--- config.mk ---
export PLATFORM = asap7
export DESIGN_NAME = gamma_seq_ctrl_flat
export DESIGN_NICKNAME = d
export VERILOG_FILES = /design/src/rtl/gamma_seq_ctrl_pkg.sv /design/src/rtl/gamma_seq_ctrl_if.sv /design/src/rtl/gamma_seq_ctrl_encoder.sv /design/src/rtl/gamma_seq_ctrl.sv /design/src/flat_wrapper.sv
export SDC_FILE = /design/constraint.sdc
export NUM_CORES = 1
export LEC_CHECK = 0
export BUFFER_PORTS_ARGS = -buffer_cell BUFx4_ASAP7_75t_R
export CORE_MARGIN = 3
export CORE_UTILIZATION = 35
export CORNER = WC
export DETAILED_ROUTE_END_ITERATION = 7
export GPL_TIMING_DRIVEN = 0
export PLACE_DENSITY_LB_ADDON = 0.3
export REMOVE_ABC_BUFFERS = 1
export SLEW_MARGIN = 0
export SYNTH_ARGS = -nofsm -noshare
export SYNTH_HDL_FRONTEND = slang
export SYNTH_SLANG_ARGS = --single-unit
--- constraint.sdc ---
# times in ps, capacitances in fF
create_clock -name aclk -period 500 [get_ports aclk]
set_clock_uncertainty 15 [all_clocks]
set_input_delay 75 -clock aclk [delete_from_list [all_inputs] [get_ports aclk]]
set_output_delay 75 -clock aclk [all_outputs]
set_load 2 [all_outputs]
--- src/rtl/gamma_seq_ctrl_pkg.sv ---
// Shared types and width helpers for the gamma-cycle sequencer and its spike encoders.
package gamma_pkg;

  typedef enum logic [1:0] {
    IDLE  = 2'd0,
    CLEAR = 2'd1,
    RUN   = 2'd2,
    DONE  = 2'd3
  } gamma_state_e;

  function automatic int val_w(input int g);
    return $clog2(g) + 1;
  endfunction

  function automatic int t_w(input int g);
    return $clog2(g);
  endfunction

  // Any operand at or above this code never spikes within the gamma cycle.
  function automatic int inf_code(input int g);
    return g;
  endfunction

endpackage

--- src/rtl/gamma_seq_ctrl_if.sv ---
// Host handshakes plus the race-logic compare-unit link of the gamma sequencer.
interface gamma_seq_ctrl_if #(
  parameter int VAL_W = 5
);
  logic             in_valid;
  logic             in_ready;
  logic [VAL_W-1:0] in_a;
  logic [VAL_W-1:0] in_b;
  logic             unit_rst;
  logic             unit_a;
  logic             unit_b;
  logic             unit_y;
  logic             out_valid;
  logic             out_ready;
  logic [VAL_W-1:0] out_time;
  logic             out_none;

  modport master (
    input  in_valid, in_a, in_b, unit_y, out_ready,
    output in_ready, unit_rst, unit_a, unit_b, out_valid, out_time, out_none
  );

  modport slave (
    output in_valid, in_a, in_b, unit_y, out_ready,
    input  in_ready, unit_rst, unit_a, unit_b, out_valid, out_time, out_none
  );
endinterface

--- src/rtl/gamma_seq_ctrl_encoder.sv ---
// Turns a binary spike time into a PULSE_WIDTH-tick pulse, truncated at the gamma-cycle end.
module temporal_encoder
  import gamma_pkg::*;
#(
  parameter int GAMMA_CYCLE_WIDTH = 16,
  parameter int PULSE_WIDTH       = 8
) (
  input  logic [val_w(GAMMA_CYCLE_WIDTH)-1:0] i_value,
  input  logic [t_w(GAMMA_CYCLE_WIDTH)-1:0]   i_tick,
  input  logic                                i_run,
  output logic                                o_spike
);
  localparam int VAL_W = val_w(GAMMA_CYCLE_WIDTH);
  // Widened so value + PULSE_WIDTH never wraps.
  localparam int CW    = VAL_W + $clog2(PULSE_WIDTH) + 1;

  logic [CW-1:0] w_value;
  logic [CW-1:0] w_tick;
  logic [CW-1:0] w_end;

  assign w_value = CW'(i_value);
  assign w_tick  = CW'(i_tick);
  assign w_end   = w_value + CW'(PULSE_WIDTH);

  assign o_spike = i_run
                 & (w_value < CW'(inf_code(GAMMA_CYCLE_WIDTH)))
                 & (w_value <= w_tick)
                 & (w_tick < w_end);
endmodule

--- src/rtl/gamma_seq_ctrl.sv ---
// Runs one compare unit through a gamma cycle: clear, replay operand spikes, timestamp unit_y.
module gamma_seq_ctrl
  import gamma_pkg::*;
#(
  parameter int GAMMA_CYCLE_WIDTH = 16,
  parameter int PULSE_WIDTH       = 8
) (
  input  logic              aclk,
  input  logic              grst,
  gamma_seq_ctrl_if.master  bus
);
  localparam int VAL_W = val_w(GAMMA_CYCLE_WIDTH);
  localparam int T_W   = t_w(GAMMA_CYCLE_WIDTH);

  localparam logic [1:0] ST_IDLE  = IDLE;
  localparam logic [1:0] ST_CLEAR = CLEAR;
  localparam logic [1:0] ST_RUN   = RUN;
  localparam logic [1:0] ST_DONE  = DONE;

  logic [1:0]       r_state;
  logic [T_W-1:0]   r_tick;
  logic             r_seen;
  logic [VAL_W-1:0] r_time;
  logic             r_unit_rst;
  logic [VAL_W-1:0] r_a;
  logic [VAL_W-1:0] r_b;

  logic w_accept;
  logic w_run;
  logic w_last_tick;

  assign w_accept    = (r_state == ST_IDLE) & bus.in_valid;
  assign w_run       = (r_state == ST_RUN);
  assign w_last_tick = (r_tick == T_W'(GAMMA_CYCLE_WIDTH - 1));

  always_ff @(posedge aclk) begin
    if (grst) begin
      r_state    <= ST_IDLE;
      r_tick     <= '0;
      r_seen     <= 1'b0;
      r_time     <= '0;
      r_unit_rst <= 1'b1;
    end else begin
      r_unit_rst <= w_accept;
      case (r_state)
        ST_IDLE:  if (w_accept) r_state <= ST_CLEAR;
        ST_CLEAR: begin
          r_state <= ST_RUN;
          r_tick  <= '0;
          r_seen  <= 1'b0;
          r_time  <= '0;
        end
        ST_RUN: begin
          // Only the first assertion of unit_y carries the result.
          if (bus.unit_y && !r_seen) begin
            r_time <= VAL_W'(r_tick);
            r_seen <= 1'b1;
          end
          r_tick <= r_tick + 1'b1;
          if (w_last_tick) r_state <= ST_DONE;
        end
        ST_DONE:  if (bus.out_ready) r_state <= ST_IDLE;
        default:  r_state <= ST_IDLE;
      endcase
    end
  end

  always_ff @(posedge aclk) begin
    if (w_accept && !grst) begin
      r_a <= bus.in_a;
      r_b <= bus.in_b;
    end
  end

  temporal_encoder #(
    .GAMMA_CYCLE_WIDTH (GAMMA_CYCLE_WIDTH),
    .PULSE_WIDTH       (PULSE_WIDTH)
  ) u_enc_a (
    .i_value (r_a),
    .i_tick  (r_tick),
    .i_run   (w_run),
    .o_spike (bus.unit_a)
  );

  temporal_encoder #(
    .GAMMA_CYCLE_WIDTH (GAMMA_CYCLE_WIDTH),
    .PULSE_WIDTH       (PULSE_WIDTH)
  ) u_enc_b (
    .i_value (r_b),
    .i_tick  (r_tick),
    .i_run   (w_run),
    .o_spike (bus.unit_b)
  );

  assign bus.in_ready  = (r_state == ST_IDLE);
  assign bus.unit_rst  = r_unit_rst;
  assign bus.out_valid = (r_state == ST_DONE);
  assign bus.out_none  = (r_state == ST_DONE) & ~r_seen;
  assign bus.out_time  = r_time;

endmodule

--- src/flat_wrapper.sv ---
// flat-port wrapper written by rule: the top's interface ports become plain ports
module gamma_seq_ctrl_flat import gamma_pkg::*;
#(
  parameter int GAMMA_CYCLE_WIDTH = 16,
  parameter int PULSE_WIDTH       = 8
)
  (aclk, grst, bus_in_valid, bus_in_a, bus_in_b, bus_unit_y, bus_out_ready, bus_in_ready, bus_unit_rst, bus_unit_a, bus_unit_b, bus_out_valid, bus_out_time, bus_out_none);
  gamma_seq_ctrl_if #(.VAL_W((5))) bus_i ();
  input  logic aclk;
  input  logic grst;
  input wire logic [$bits(bus_i.in_valid)-1:0] bus_in_valid;
  input wire logic [$bits(bus_i.in_a)-1:0] bus_in_a;
  input wire logic [$bits(bus_i.in_b)-1:0] bus_in_b;
  input wire logic [$bits(bus_i.unit_y)-1:0] bus_unit_y;
  input wire logic [$bits(bus_i.out_ready)-1:0] bus_out_ready;
  output wire logic [$bits(bus_i.in_ready)-1:0] bus_in_ready;
  output wire logic [$bits(bus_i.unit_rst)-1:0] bus_unit_rst;
  output wire logic [$bits(bus_i.unit_a)-1:0] bus_unit_a;
  output wire logic [$bits(bus_i.unit_b)-1:0] bus_unit_b;
  output wire logic [$bits(bus_i.out_valid)-1:0] bus_out_valid;
  output wire logic [$bits(bus_i.out_time)-1:0] bus_out_time;
  output wire logic [$bits(bus_i.out_none)-1:0] bus_out_none;
  assign bus_i.in_valid = bus_in_valid;
  assign bus_i.in_a = bus_in_a;
  assign bus_i.in_b = bus_in_b;
  assign bus_i.unit_y = bus_unit_y;
  assign bus_i.out_ready = bus_out_ready;
  assign bus_in_ready = bus_i.in_ready;
  assign bus_unit_rst = bus_i.unit_rst;
  assign bus_unit_a = bus_i.unit_a;
  assign bus_unit_b = bus_i.unit_b;
  assign bus_out_valid = bus_i.out_valid;
  assign bus_out_time = bus_i.out_time;
  assign bus_out_none = bus_i.out_none;
  gamma_seq_ctrl #(.GAMMA_CYCLE_WIDTH(GAMMA_CYCLE_WIDTH), .PULSE_WIDTH(PULSE_WIDTH)) u_core (.aclk(aclk), .grst(grst), .bus(bus_i));
endmodule
* Word level (Yosys, flattened, before mapping)
Index checks and enable logic that the tools add are counted.
** Operators by class
- Add/sub/neg operators :: 3
- Order comparisons :: 6
- Eq/ne operators :: 8
- Muxes and demuxes :: 9
- Bitwise gates (word level) :: 9
- Reduce and logical (&&, ||, !) cells :: 8
** Operator list (number)
- 5-bit by 4-bit adder with 6-bit output, second input constant :: 2
- 4-bit by 6-bit < comparator with 1-bit output :: 2
- 5-bit by 4-bit <= comparator with 1-bit output :: 2
- 5-bit < comparator, second input constant :: 2
- 5-bit one-hot mux with 2 select lines :: 1
- 1-bit AND :: 8
- 2-bit one-hot mux with 4 select lines :: 1
- 4-bit one-hot mux with 2 select lines :: 1
- 2-bit two-way mux :: 3
- 2-bit by 1-bit != test with 1-bit output, second input constant :: 3
- 5-bit two-way mux :: 1
- 4-bit by 1-bit adder with 4-bit output, second input constant :: 1
- 2-bit == test, second input constant :: 2
- 4-bit == test, second input constant :: 1
- 3-bit AND reduction :: 1
- 2-bit by 1-bit == test with 1-bit output, second input constant :: 1
- 1-bit logical AND :: 2
- 1-bit zero test :: 2
- 2-bit zero test :: 1
- 2-bit != test, second input constant :: 1
- 1-bit one-hot mux with 2 select lines :: 1
- 2-bit AND reduction :: 1
- 2-bit nonzero test :: 1
- 1-bit two-way mux :: 1
- 1-bit NOT :: 1
** Word-level totals
- Flip-flop bits (word level) :: 23
- Input bits :: 15
- Output and inout bits :: 11
- Logic and storage cells :: 50

* Longest topological paths before layout
Gate-level depths: netlist of run 1.
- Word-level depth :: 4
- Gate-level depth with buffers :: 6

* Cells and area by module
Synthesis of run 1 repeated with hierarchy kept, for this count alone.
** Second synthesis, totals
- Cells, all modules :: 154
- Area total of the unflattened synthesis :: 18.896 µm²
** Modules (own cells, without submodules)
- gamma_seq_ctrl :: times used 1, cells each 118, area an instance 15.105 µm², seq. area each 6.415 µm²
- temporal_encoder :: times used 2, cells each 18, area an instance 1.895 µm², seq. area each 0.000 µm²

* Least setup slack after synthesis of run 1
Ideal clock, no wire load.
- Kind :: reg-to-output
- From :: register u_core.r_tick[2]
- To :: output bus_unit_b
- Arrival time :: 333.3 ps
- Data required time :: 410.0 ps
- Path slack :: 76.7 ps
- Cell stages (with the launch flop) :: 6
- Buffers on the path :: 0
- Cell sequence :: DFFHQNx1 -> INVx2 -> OA211x2 -> OR3x1 -> OR4x1 -> NAND2x2
** Between the ends
- Cells in the longest elaborated chain, start to end :: 3
- Elaborated cells between the ends (all ways) :: 4
- Classes of those cells :: order compare: 2; bitwise: 2
** Ends and longest elaborated chain
- start, declared :: RTL line gamma_seq_ctrl.sv:21 : logic [T_W-1:0] r_tick;
- start signal, assigned :: RTL line gamma_seq_ctrl.sv:59 : r_tick <= r_tick + 1'b1;
- 5-bit by 4-bit <= comparator with 1-bit output :: RTL line gamma_seq_ctrl_encoder.sv:27 : & (w_value <= w_tick)
- 1-bit AND :: RTL line gamma_seq_ctrl_encoder.sv:27
- 1-bit AND * :: RTL line gamma_seq_ctrl_encoder.sv:28 : & (w_tick < w_end);
- end, declared :: RTL line flat_wrapper.sv:19 : output wire logic [$bits(bus_i.unit_b)-1:0] bus_unit_b;
Mark *: on every way between the ends. The rest lies on a longest branch, timed or not.

* Final worst setup path of run 1
- From :: register u_core.r_tick[2]
- To :: output bus_unit_a
** Between the ends
- Cells in the longest elaborated chain, start to end :: 3
- Elaborated cells between the ends (all ways) :: 4
- Classes of those cells :: order compare: 2; bitwise: 2
** Ends and longest elaborated chain
- 5-bit by 4-bit <= comparator with 1-bit output :: RTL line gamma_seq_ctrl_encoder.sv:27
- 1-bit AND :: RTL line gamma_seq_ctrl_encoder.sv:27
- 1-bit AND * :: RTL line gamma_seq_ctrl_encoder.sv:28
- end, declared :: RTL line flat_wrapper.sv:18 : output wire logic [$bits(bus_i.unit_a)-1:0] bus_unit_a;
Marks and branches as above.

==> summary.txt, run 1 <==
Status: complete, but fails checks
Failing checks: setup timing
Final hold slack: 7.80 ps
Most frequent cell after synthesis: DFFHQNx1
Worst reg2reg path endpoint: u_core.r_b[0]
Pint: 0.0759 mW
CP required: 410 ps
Synth top area cells: DFFHQNx1 38%, NOR2x1 9.9%, AO21x1 5.7%, OA21x2 5.5%, OR3x1 4.7%
Die width: 12.9 microns
Fmax: 1940 MHz
Reg2reg path depth: 4
Root Driver: BUFx2
WL/cell: 1.61 microns
Pin count of the biggest net entering global routing: 21
Register share of total power: 52.6%
Clock Path Buffers: 2
Unrepaired setup endpoints after global routing: true
VDD IR-drop max: 976 uV
Share of the synthesized area in the top cell type: 38.2%
Synthesized area: 16.8 sq um
Skew-Pair Late Insertion Delay: 72 ps
Pre-CTS WS: 20.2 ps
Hold path depth: 2
Synthesis-to-finish area growth: 25.1%
Antenna viol nets, final: 0
Seq/Total Area, Yosys: 38.2%
Clock power share: 18.8%
CTS buffer count: 3
Actual slew at the worst max-slew pin: 260 ps
Placer Congestion: 0.481
Crit Path Max Fanout: 3
Final Util: 47.3%
Register Area: 6.44 sq um
Leak pwr: 281 nW
Sinks on Clock Net: 22
Ys Warns: 1
Cell Pwr Density: 5170 nW/um^2
Die area: 167 sq um
Post-synthesis register bit count: 22
H-tree depth: 1
Slew Viols, Final: 0
Reg clk slew, reported paths: 60 ps
Net Sw Frac: 29.9%
Hold path startpoint: bus_out_ready
R2R setup slack: 59 ps
Share of cells above drive strength 1: 41.5%
# IOs: 26
Std-Cell Rows: 24
Final min period: 514 ps
Antenna Cells: 0
Nets: 180
CP Cell Sequence: BUFx3, OA211x2, AOI211x1, AND5x1, OR3x1, BUFx6f
Drt total wl: 342 microns
Combinational share of power: 28.6%
CP max stage delay: 100 ps
Psw: 0.0325 mW
Iter 0 DRT Violations: 8
Detailed Place HPWL: 270 microns
# fillers: 238
DR DRC count: 0
M4 wire length: 47 microns
# setup viols final: 2
Synth cell types: 29
Most used DFF post-synth: DFFHQNx1
Vias/cell: 5.83
Final cycle utilization of the critical path: 103%
Initial Util: 37.8%
Reg2reg start: u_core.r_state[0]
Wl on M2: 113 microns
Power Total: 0.109 mW
Crit-path slowest cell: DFFHQNx1
Port Buffer Count: 24
Max_slew headroom: 18.8%
Crit path DAT: 424 ps
Multi-input logic area: 8.66 sq um
Maxcap violations: 0
Post-route insts no fill: 212
Final setup margin: -14.4 ps
Cells after DPL: 198
Core Box Area: 44.4 sq um
WHS Endpoint: u_core.r_state[1]
Synth cell count leaders: 22 x DFFHQNx1, 19 x NOR2x1, 16 x INVx1
M3 WL: 165 microns
Critical Path Source Type: flip-flop
Vias in the first global route: 1112
Mapped Cells: 135
Avg Cell Area, Syn: 0.125 sq um
Setup Crit Path Kind: reg2out
Ys async rst share: 0%
Hold buffer count at CTS: 0
Yosys top cell by area: DFFHQNx1
Total track usage: 2.50%
CTS tree: built
Grt total ovfl: 0
Worst min path class: in2reg
Vias: 1235
Final Hold Violating Endpoints: 0
First-pass GRT wire length: 526 microns
DR pass1 iterations: 2
Kind of end point of the critical path: primary output
Chip height: 12.9 microns
==> cell families (layout without fill, tap and decap cells) <==
family	Yosys count	count (layout)	synth area share (%)
AOI/OAI and AO/OA	33	33	21.6
buffers and inverters	27	56	10.1
DFF	22	22	38.2
other	1	1	0.260
and+or+nand+nor	52	52	29.9
==> metal layers <==
metal,GRT usage [%],part of all wire [%]
M2,4.62,33
M3,4.85,48
M4,1.79,14
M5,0.948,4.7
M6,0,0
M7,0,0
==> placed cells by master, fill, tap and decap left out, drive strengths merged <==
cell type,netlist,routed
OA222,1,1
OA21,9,9
AO32,1,1
AND5,2,2
OR4,3,3
AO21,11,11
OA211,5,5
AND4,3,3
OR3,9,9
OR5,2,2
AOI21,1,1
NAND3,1,1
BUF,9,38
DFFHQN,22,22
AOI211,3,3
TIELO,1,1
OAI21,2,2
AND2,7,7
AND3,2,2
NAND2,4,4
INV,18,18
NOR2,19,19
==> area by class of cell <==
cell class              instances  area share [%]
multi-input cells              85            41.2
flip-flops and latches         22            30.7
repair buffers                 34            15.7
well taps                      48            6.66
inverters                      18            4.02
clock buffers                   4            1.60
tie cells                       1           0.208
==> through the flow <==
stage	setup TNS, ps	area, sq um
global placement	0	19.8
finish	-26.3	21.0
CTS	-25.0	20.9
global route	-51.1	21.0
floorplan	0	16.0
detailed placement	0	19.8
==> sequential cells by signal (all words and copies together) (netlist names) <==
signal,cells
u_core.r_b,5
u_core.r_state,2
u_core.r_seen,1
u_core.bus.unit_rst,1
u_core.r_a,5
u_core.r_tick,4
u_core.bus.out_time,4
==> repair_timing <==
action | in CTS | in global routing
setup buffers | 9 | 1
pin swaps | 6 | 5
setup endpoints to repair | 2 | 2
gates resized for setup | 6 | 2
==> worst max path at each step <==
stage | startpoint | to | slack (ps) | cells after the start
4_1_cts | u_core.r_tick[2] | bus_unit_a | -13 | 6
2_1_floorplan | u_core.r_tick[1] | bus_unit_b | 73 | 5
6_report | u_core.r_tick[2] | bus_unit_a | -14 | 6
5_1_grt | u_core.r_tick[2] | bus_unit_a | -26 | 6
3_5_place_dp | u_core.r_tick[2] | bus_unit_b | 20 | 6
3_3_place_gp | u_core.r_tick[1] | bus_unit_b | 22 | 6
==> power groups by stage <==
stage | Sequential (mW) | Clock [mW] | Combinational (mW)
finish | 0.0572 | 0.0204 | 0.0311
global route | 0.0578 | 0.0218 | 0.0331
CTS | 0.0573 | 0.0205 | 0.0311
detailed placement | 0.0597 | 0 | 0.0288
global placement | 0.0595 | 0 | 0.0284
floorplan | 0.0588 | 0 | 0.0224
==> critical path, delay by kind of cell (launching register included) <==
kind	cells	cell delay, ps
flops	1	100
compound gates	2	88
simple gates	2	96
buf+inv	2	67
Note: power is estimated with default switching activity, not from simulation.
==> run 2: changes to the inputs <==
--- a/config.mk
+++ b/config.mk
@@ -6,7 +6,6 @@
 export NUM_CORES = 1
 export LEC_CHECK = 0
 export BUFFER_PORTS_ARGS = -buffer_cell BUFx4_ASAP7_75t_R
-export CORE_MARGIN = 3
 export CORE_UTILIZATION = 35
 export CORNER = WC
 export DETAILED_ROUTE_END_ITERATION = 7
==> summary.txt, run 2 (same netlist as run 1, synthesis figures left out) <==
Final cycle utilization of the critical path: 103% (+0.41 points)
Final Hold Violating Endpoints: 0 (unchanged)
Nets: 179 (-0.56%)
M4 wire length: 27 microns (-43%)
Failing checks: setup timing
Core Box Area: 46.3 sq um (+4.2%)
H-tree depth: 1 (unchanged)
Crit-path slowest cell: DFFHQNx2
Initial Util: 36.3% (-1.5 points)
Post-route insts no fill: 213 (+0.47%)
Max_slew headroom: 19.0% (+0.17 points)
Antenna viol nets, final: 0 (unchanged)
Kind of end point of the critical path: primary output
Final Util: 45.3% (-2.0 points)
First-pass GRT wire length: 489 microns (-7.0%)
Actual slew at the worst max-slew pin: 259 ps (-0.557 ps)
Status: complete, but fails checks
DR pass1 iterations: 2 (unchanged)
CP max stage delay: 121 ps (+20 ps)
Sinks on Clock Net: 22 (unchanged)
Most frequent cells in the layout: 22 x BUFx4, 19 x NOR2x1, 19 x DFFHQNx1
Synthesis-to-finish area growth: 24.7%
Iter 0 DRT Violations: 15 (+7)
Critical Path Source Type: flip-flop
Skew-Pair Late Insertion Delay: 74 ps (about the same)
Power Total: 0.107 mW (-1.3%)
Vias: 1208 (-2.2%)
Cells after DPL: 200 (+1.0%)
Crit path DAT: 426 ps (+2 ps)
Worst min path class: in2reg
Crit path buf inv count: 1 (-1)
Wl on M2: 112 microns (-0.88%)
Final min period: 516 ps (+2.06 ps)
M3 WL: 138 microns (-16%)
Chip height: 8.93 microns (-31%)
WL/cell: 1.37 microns (-15%)
DR DRC count: 0 (unchanged)
Die area: 79.7 sq um (-52%)
Crit Path Max Fanout: 5 (+2)
Reg clk slew, reported paths: 65 ps (+5 ps)
Pin count of the biggest net entering global routing: 21 (unchanged)
Hold buffer count at CTS: 0 (unchanged)
Final setup margin: -16.4 ps (-2.06 ps)
Antenna Cells: 0 (unchanged)
CP required: 410 ps (about the same)
Regs by FF count: u_core.r_a (5), u_core.r_b (5)
Cell Pwr Density: 5110 nW/um^2 (-1.1%)
Pre-CTS WS: 19.6 ps (-0.593 ps)
CP top delay family: flip-flops
Total track usage: 4.81% (+2.3 points)
VDD IR-drop max: 1050 uV (+7.6%)
# setup viols final: 2 (unchanged)
CTS tree: built
# IOs: 26 (unchanged)
Grt total ovfl: 0 (unchanged)
Detailed Place HPWL: 213 microns (-21%)
Share of cells above drive strength 1: 41.7% (+0.25 points)
Die width: 8.93 microns (-31%)
Port Buffer Count: 24 (unchanged)
Clock Path Buffers: 2 (unchanged)
Std-Cell Rows: 25 (+4.2%)
Root Driver: BUFx2
Drt total wl: 291 microns (-15%)
Leak pwr: 278 nW (-1.2%)
Vias in the first global route: 1179 (+6.0%)
Slew Viols, Final: 0 (unchanged)
Maxcap violations: 0 (unchanged)
Placer Congestion: 0.486 (+1.0%)
Setup Crit Path Kind: reg2out
Vias/cell: 5.67 (-2.6%)
Unrepaired setup endpoints after global routing: true
Fmax: 1940 MHz (-0.40%)
Commonest non-fill, non-tap cell in the layout: BUFx4
CTS buffer count: 3 (unchanged)
CP Cell Sequence: OA211x2, AOI211x1, AND5x1, OR3x1, BUFx6f
## run 2: cell count changes in the layout (fill, tap and decap cells not counted)
cell / change
BUFx3: -1
DFFHQNx2: +1
INVx3: +1
DFFHQNx1: -1
BUFx4f: -1
## run 2: cell type report
type / count / area, sq um
inverters: 18 / 0.846
multi-input cells: 85 / 8.66
tie cells: 1 / 0.0437
flip-flops and latches: 22 / 6.46
well taps: 50 / 1.46
clock buffers: 3 / 0.219
repair buffers: 33 / 3.21
fillers: 253 / 25.3
clock inverters: 1 / 0.0729
## run 2: worst paths after layout
| path | from | end | slack, ps | cells past startpoint |
|---|---|---|---|---|
| min reg2reg | u_core.r_b[0] | u_core.r_b[0] | 90 | 2 |
| max reg2reg | u_core.r_state[1] | u_core.r_a[0] | 58 | 5 |
| max | u_core.r_tick[1] | bus_unit_a | -16 | 5 |
| min | bus_out_ready | u_core.r_state[1] | 5 | 2 |
## run 2: report_power, final
group | internal, mW | switching, mW
combinational | 0.0172 | 0.0138
clock | 0.00558 | 0.0132
sequential | 0.0511 | 0.00612
total | 0.0738 | 0.0331
## run 2: through the flow
stage | hold slack, ps | TNS (ps) | area, sq um
global placement | 90.8 | 0 | 19.9
floorplan | 51.3 | 0 | 16.0
finish | 5.05 | -20.6 | 21.0
CTS | 4.37 | -29.5 | 20.9
detailed placement | 91.0 | 0 | 19.9
global route | 4.01 | -49.2 | 21.0
## run 2: routing by layer
layer  part of all wire (%)  vias up  global-route usage (%)
M6                        0        0                       0
M4                      9.3       15                    2.15
M5                      4.5        0                    1.76
M2                       38      627                    9.91
M7                        0        -                       0
M1                        -      513                       -
M3                       47       53                    9.62
## run 2: timing repair
action                                  CTS  global route
endpoints found under the setup margin    2             2
pin swaps                                 7             0
resized for setup                         7             2
setup buffers                             9             0
gates cloned                              0             0
==> run 3: changes to the inputs <==
--- a/config.mk
+++ b/config.mk
@@ -6,8 +6,9 @@
 export NUM_CORES = 1
 export LEC_CHECK = 0
 export BUFFER_PORTS_ARGS = -buffer_cell BUFx4_ASAP7_75t_R
-export CORE_UTILIZATION = 35
+export CORE_UTILIZATION = 40
 export CORNER = WC
+export CTS_CLUSTER_SIZE = 12
 export DETAILED_ROUTE_END_ITERATION = 7
 export GPL_TIMING_DRIVEN = 0
 export PLACE_DENSITY_LB_ADDON = 0.3
==> summary.txt, run 3 (same netlist as run 1, synthesis figures left out) <==
Final hold slack: 11.4 ps (+6.33 ps)
# IOs: 26 (unchanged)
DR pass1 iterations: 2 (unchanged)
WHS Endpoint: u_core.r_state[1]
Share of cells above drive strength 1: 40.4% (-1.3 points)
Cell Pwr Density: 5030 nW/um^2 (-1.6%)
Failing checks: setup timing
Crit Path Max Fanout: 4 (-1)
Sinks on Clock Net: 22 (unchanged)
Root Driver: BUFx2
Skew-Pair Late Insertion Delay: 70 ps (-4 ps)
Hold buffer count at CTS: 0 (unchanged)
Multi-input logic area: 8.66 sq um (unchanged)
Clock Path Buffers: 2 (unchanged)
Antenna Cells: 0 (unchanged)
Grt total ovfl: 0 (unchanged)
Chip height: 8.48 microns (-5.0%)
Final min period: 508 ps (-8.47 ps)
CTS buffer count: 3 (unchanged)
Commonest non-fill, non-tap cell in the layout: BUFx4
DR DRC count: 0 (unchanged)
Detailed Place HPWL: 209 microns (-2.0%)
CP max stage delay: 108 ps (-13 ps)
Hold path startpoint: bus_out_ready
VDD IR-drop max: 1610 uV (+53%)
Actual slew at the worst max-slew pin: 262 ps (+3.18 ps)
Reg clk slew, reported paths: 56 ps (-10 ps)
Critical Path Source Type: flip-flop
CP required: 410 ps (about the same)
Max_slew headroom: 18.0% (-0.99 points)
Iter 0 DRT Violations: 54 (+39)
WL/cell: 1.35 microns (-1.3%)
Nets: 178 (-0.56%)
Final Hold Violating Endpoints: 0 (unchanged)
Worst reg2reg path endpoint: u_core.r_b[4]
Die area: 71.9 sq um (-9.8%)
Final setup margin: -7.94 ps (+8.47 ps)
Register Area: 6.46 sq um (unchanged)
Vias in the first global route: 1197 (+1.5%)
Setup Crit Path Kind: reg2out
Port Buffer Count: 24 (unchanged)
Maxcap violations: 0 (unchanged)
Most frequent cells in the layout: 22 x BUFx4, 19 x NOR2x1, 19 x DFFHQNx1
Reg2reg start: u_core.r_state[1]
Kind of end point of the critical path: primary output
Initial Util: 42.1% (+5.8 points)
Regs by FF count: u_core.r_a (5), u_core.r_b (5)
Synthesis-to-finish area growth: 23.2%
Core Box Area: 39.9 sq um (-14%)
Pin count of the biggest net entering global routing: 21 (unchanged)
Status: complete, but fails checks
Vias: 1230 (+1.8%)
Std-Cell Rows: 23 (-8.0%)
R2R setup slack: 64 ps (+6 ps)
H-tree depth: 1 (unchanged)
Vias/cell: 5.94 (+4.8%)
Crit-path slowest cell: DFFHQNx2
Worst min path class: in2reg
Power Total: 0.104 mW (-2.9%)
Drt total wl: 279 microns (-4.1%)
Crit path DAT: 418 ps (-8 ps)
Reg2reg path depth: 5 (unchanged)
Unrepaired setup endpoints after global routing: true
Hold path depth: 2 (unchanged)
Antenna viol nets, final: 0 (unchanged)
First-pass GRT wire length: 482 microns (-1.4%)
# setup viols final: 2 (unchanged)
Pre-CTS WS: 25.0 ps (+5.38 ps)
Die width: 8.48 microns (-5.0%)
Setup TNS: -13.8 ps (+6.85 ps)
Slew Viols, Final: 0 (unchanged)
Placer Congestion: 0.458 (-5.6%)
Leak pwr: 277 nW (-0.37%)
# fillers: 212 (-16%)
Fmax: 1970 MHz (+1.7%)
Final cycle utilization of the critical path: 102% (-1.7 points)
Total track usage: 5.26% (+0.45 points)
CP Cell Sequence: INVx3, OA211x2, OR3x1, OR4x1, NAND2x2, BUFx6f
CTS tree: built
## run 3: changes by cell type in the layout (fill, tap and decap cells not counted), sizes merged
cell / delta
BUF: -1
INV: -1
## run 3: through the flow
| step | cells | instance area [sq um] | util [%] |
|---|---|---|---|
| after floorplan | 126 | 16.0 | - |
| after global placement | 196 | 19.7 | 49.5 |
| after detailed placement | 196 | 19.7 | 49.5 |
| after CTS | 207 | 20.7 | 51.8 |
| after global routing | 207 | 20.7 | 51.9 |
| final | 207 | 20.7 | 51.9 |
## run 3: routing by layer
layer | GRT usage, % | vias to the layer above | wire length (microns)
M2 | 10.6 | 649 | 104
M5 | 2.31 | 0 | 17
M3 | 10.7 | 51 | 138
M6 | 0 | 0 | 0
M1 | - | 510 | -
M7 | 0 | - | 0
M4 | 2.08 | 20 | 19
## run 3: layout make-up
| type | instances | share of cell area, % |
|---|---|---|
| Sequential cell | 22 | 31.2 |
| Tie cell | 1 | 0.211 |
| Clock buffer | 3 | 1.06 |
| Inverter | 18 | 4.01 |
| Timing Repair Buffer | 32 | 15.2 |
| Multi-Input combinational cell | 85 | 41.8 |
| Tap cell | 46 | 6.48 |
## run 3: what timing repair did
item / 4_1_cts / 5_1_grt
pin swaps: 8 / 0
resized for setup: 7 / 1
setup buffers: 8 / 0
setup endpoints to repair: 2 / 2
## run 3: power breakdown
group,switching (mW),internal (mW)
combinational,0.0135,0.0165
clock,0.0119,0.00488
sequential,0.00606,0.0510
## run 3: how the worst max path moves through the flow
stage / end / slack (ps) / startpoint
after CTS: bus_unit_a / -8 / u_core.r_tick[2]
after global routing: bus_unit_a / -20 / u_core.r_tick[1]
after detailed placement: bus_unit_b / 25 / u_core.r_tick[1]
after floorplan: bus_unit_b / 73 / u_core.r_tick[1]
after global placement: bus_unit_b / 25 / u_core.r_tick[2]
final: bus_unit_b / -8 / u_core.r_tick[1]
## run 3: worst max-delay path: cells and delay by family, from the launching register on
family | cells | cell delay (ps)
AO/OA/AOI/OAI | 1 | 53
buffers and inverters | 2 | 44
flip-flops | 1 | 108
AND/OR/NAND/NOR | 3 | 142
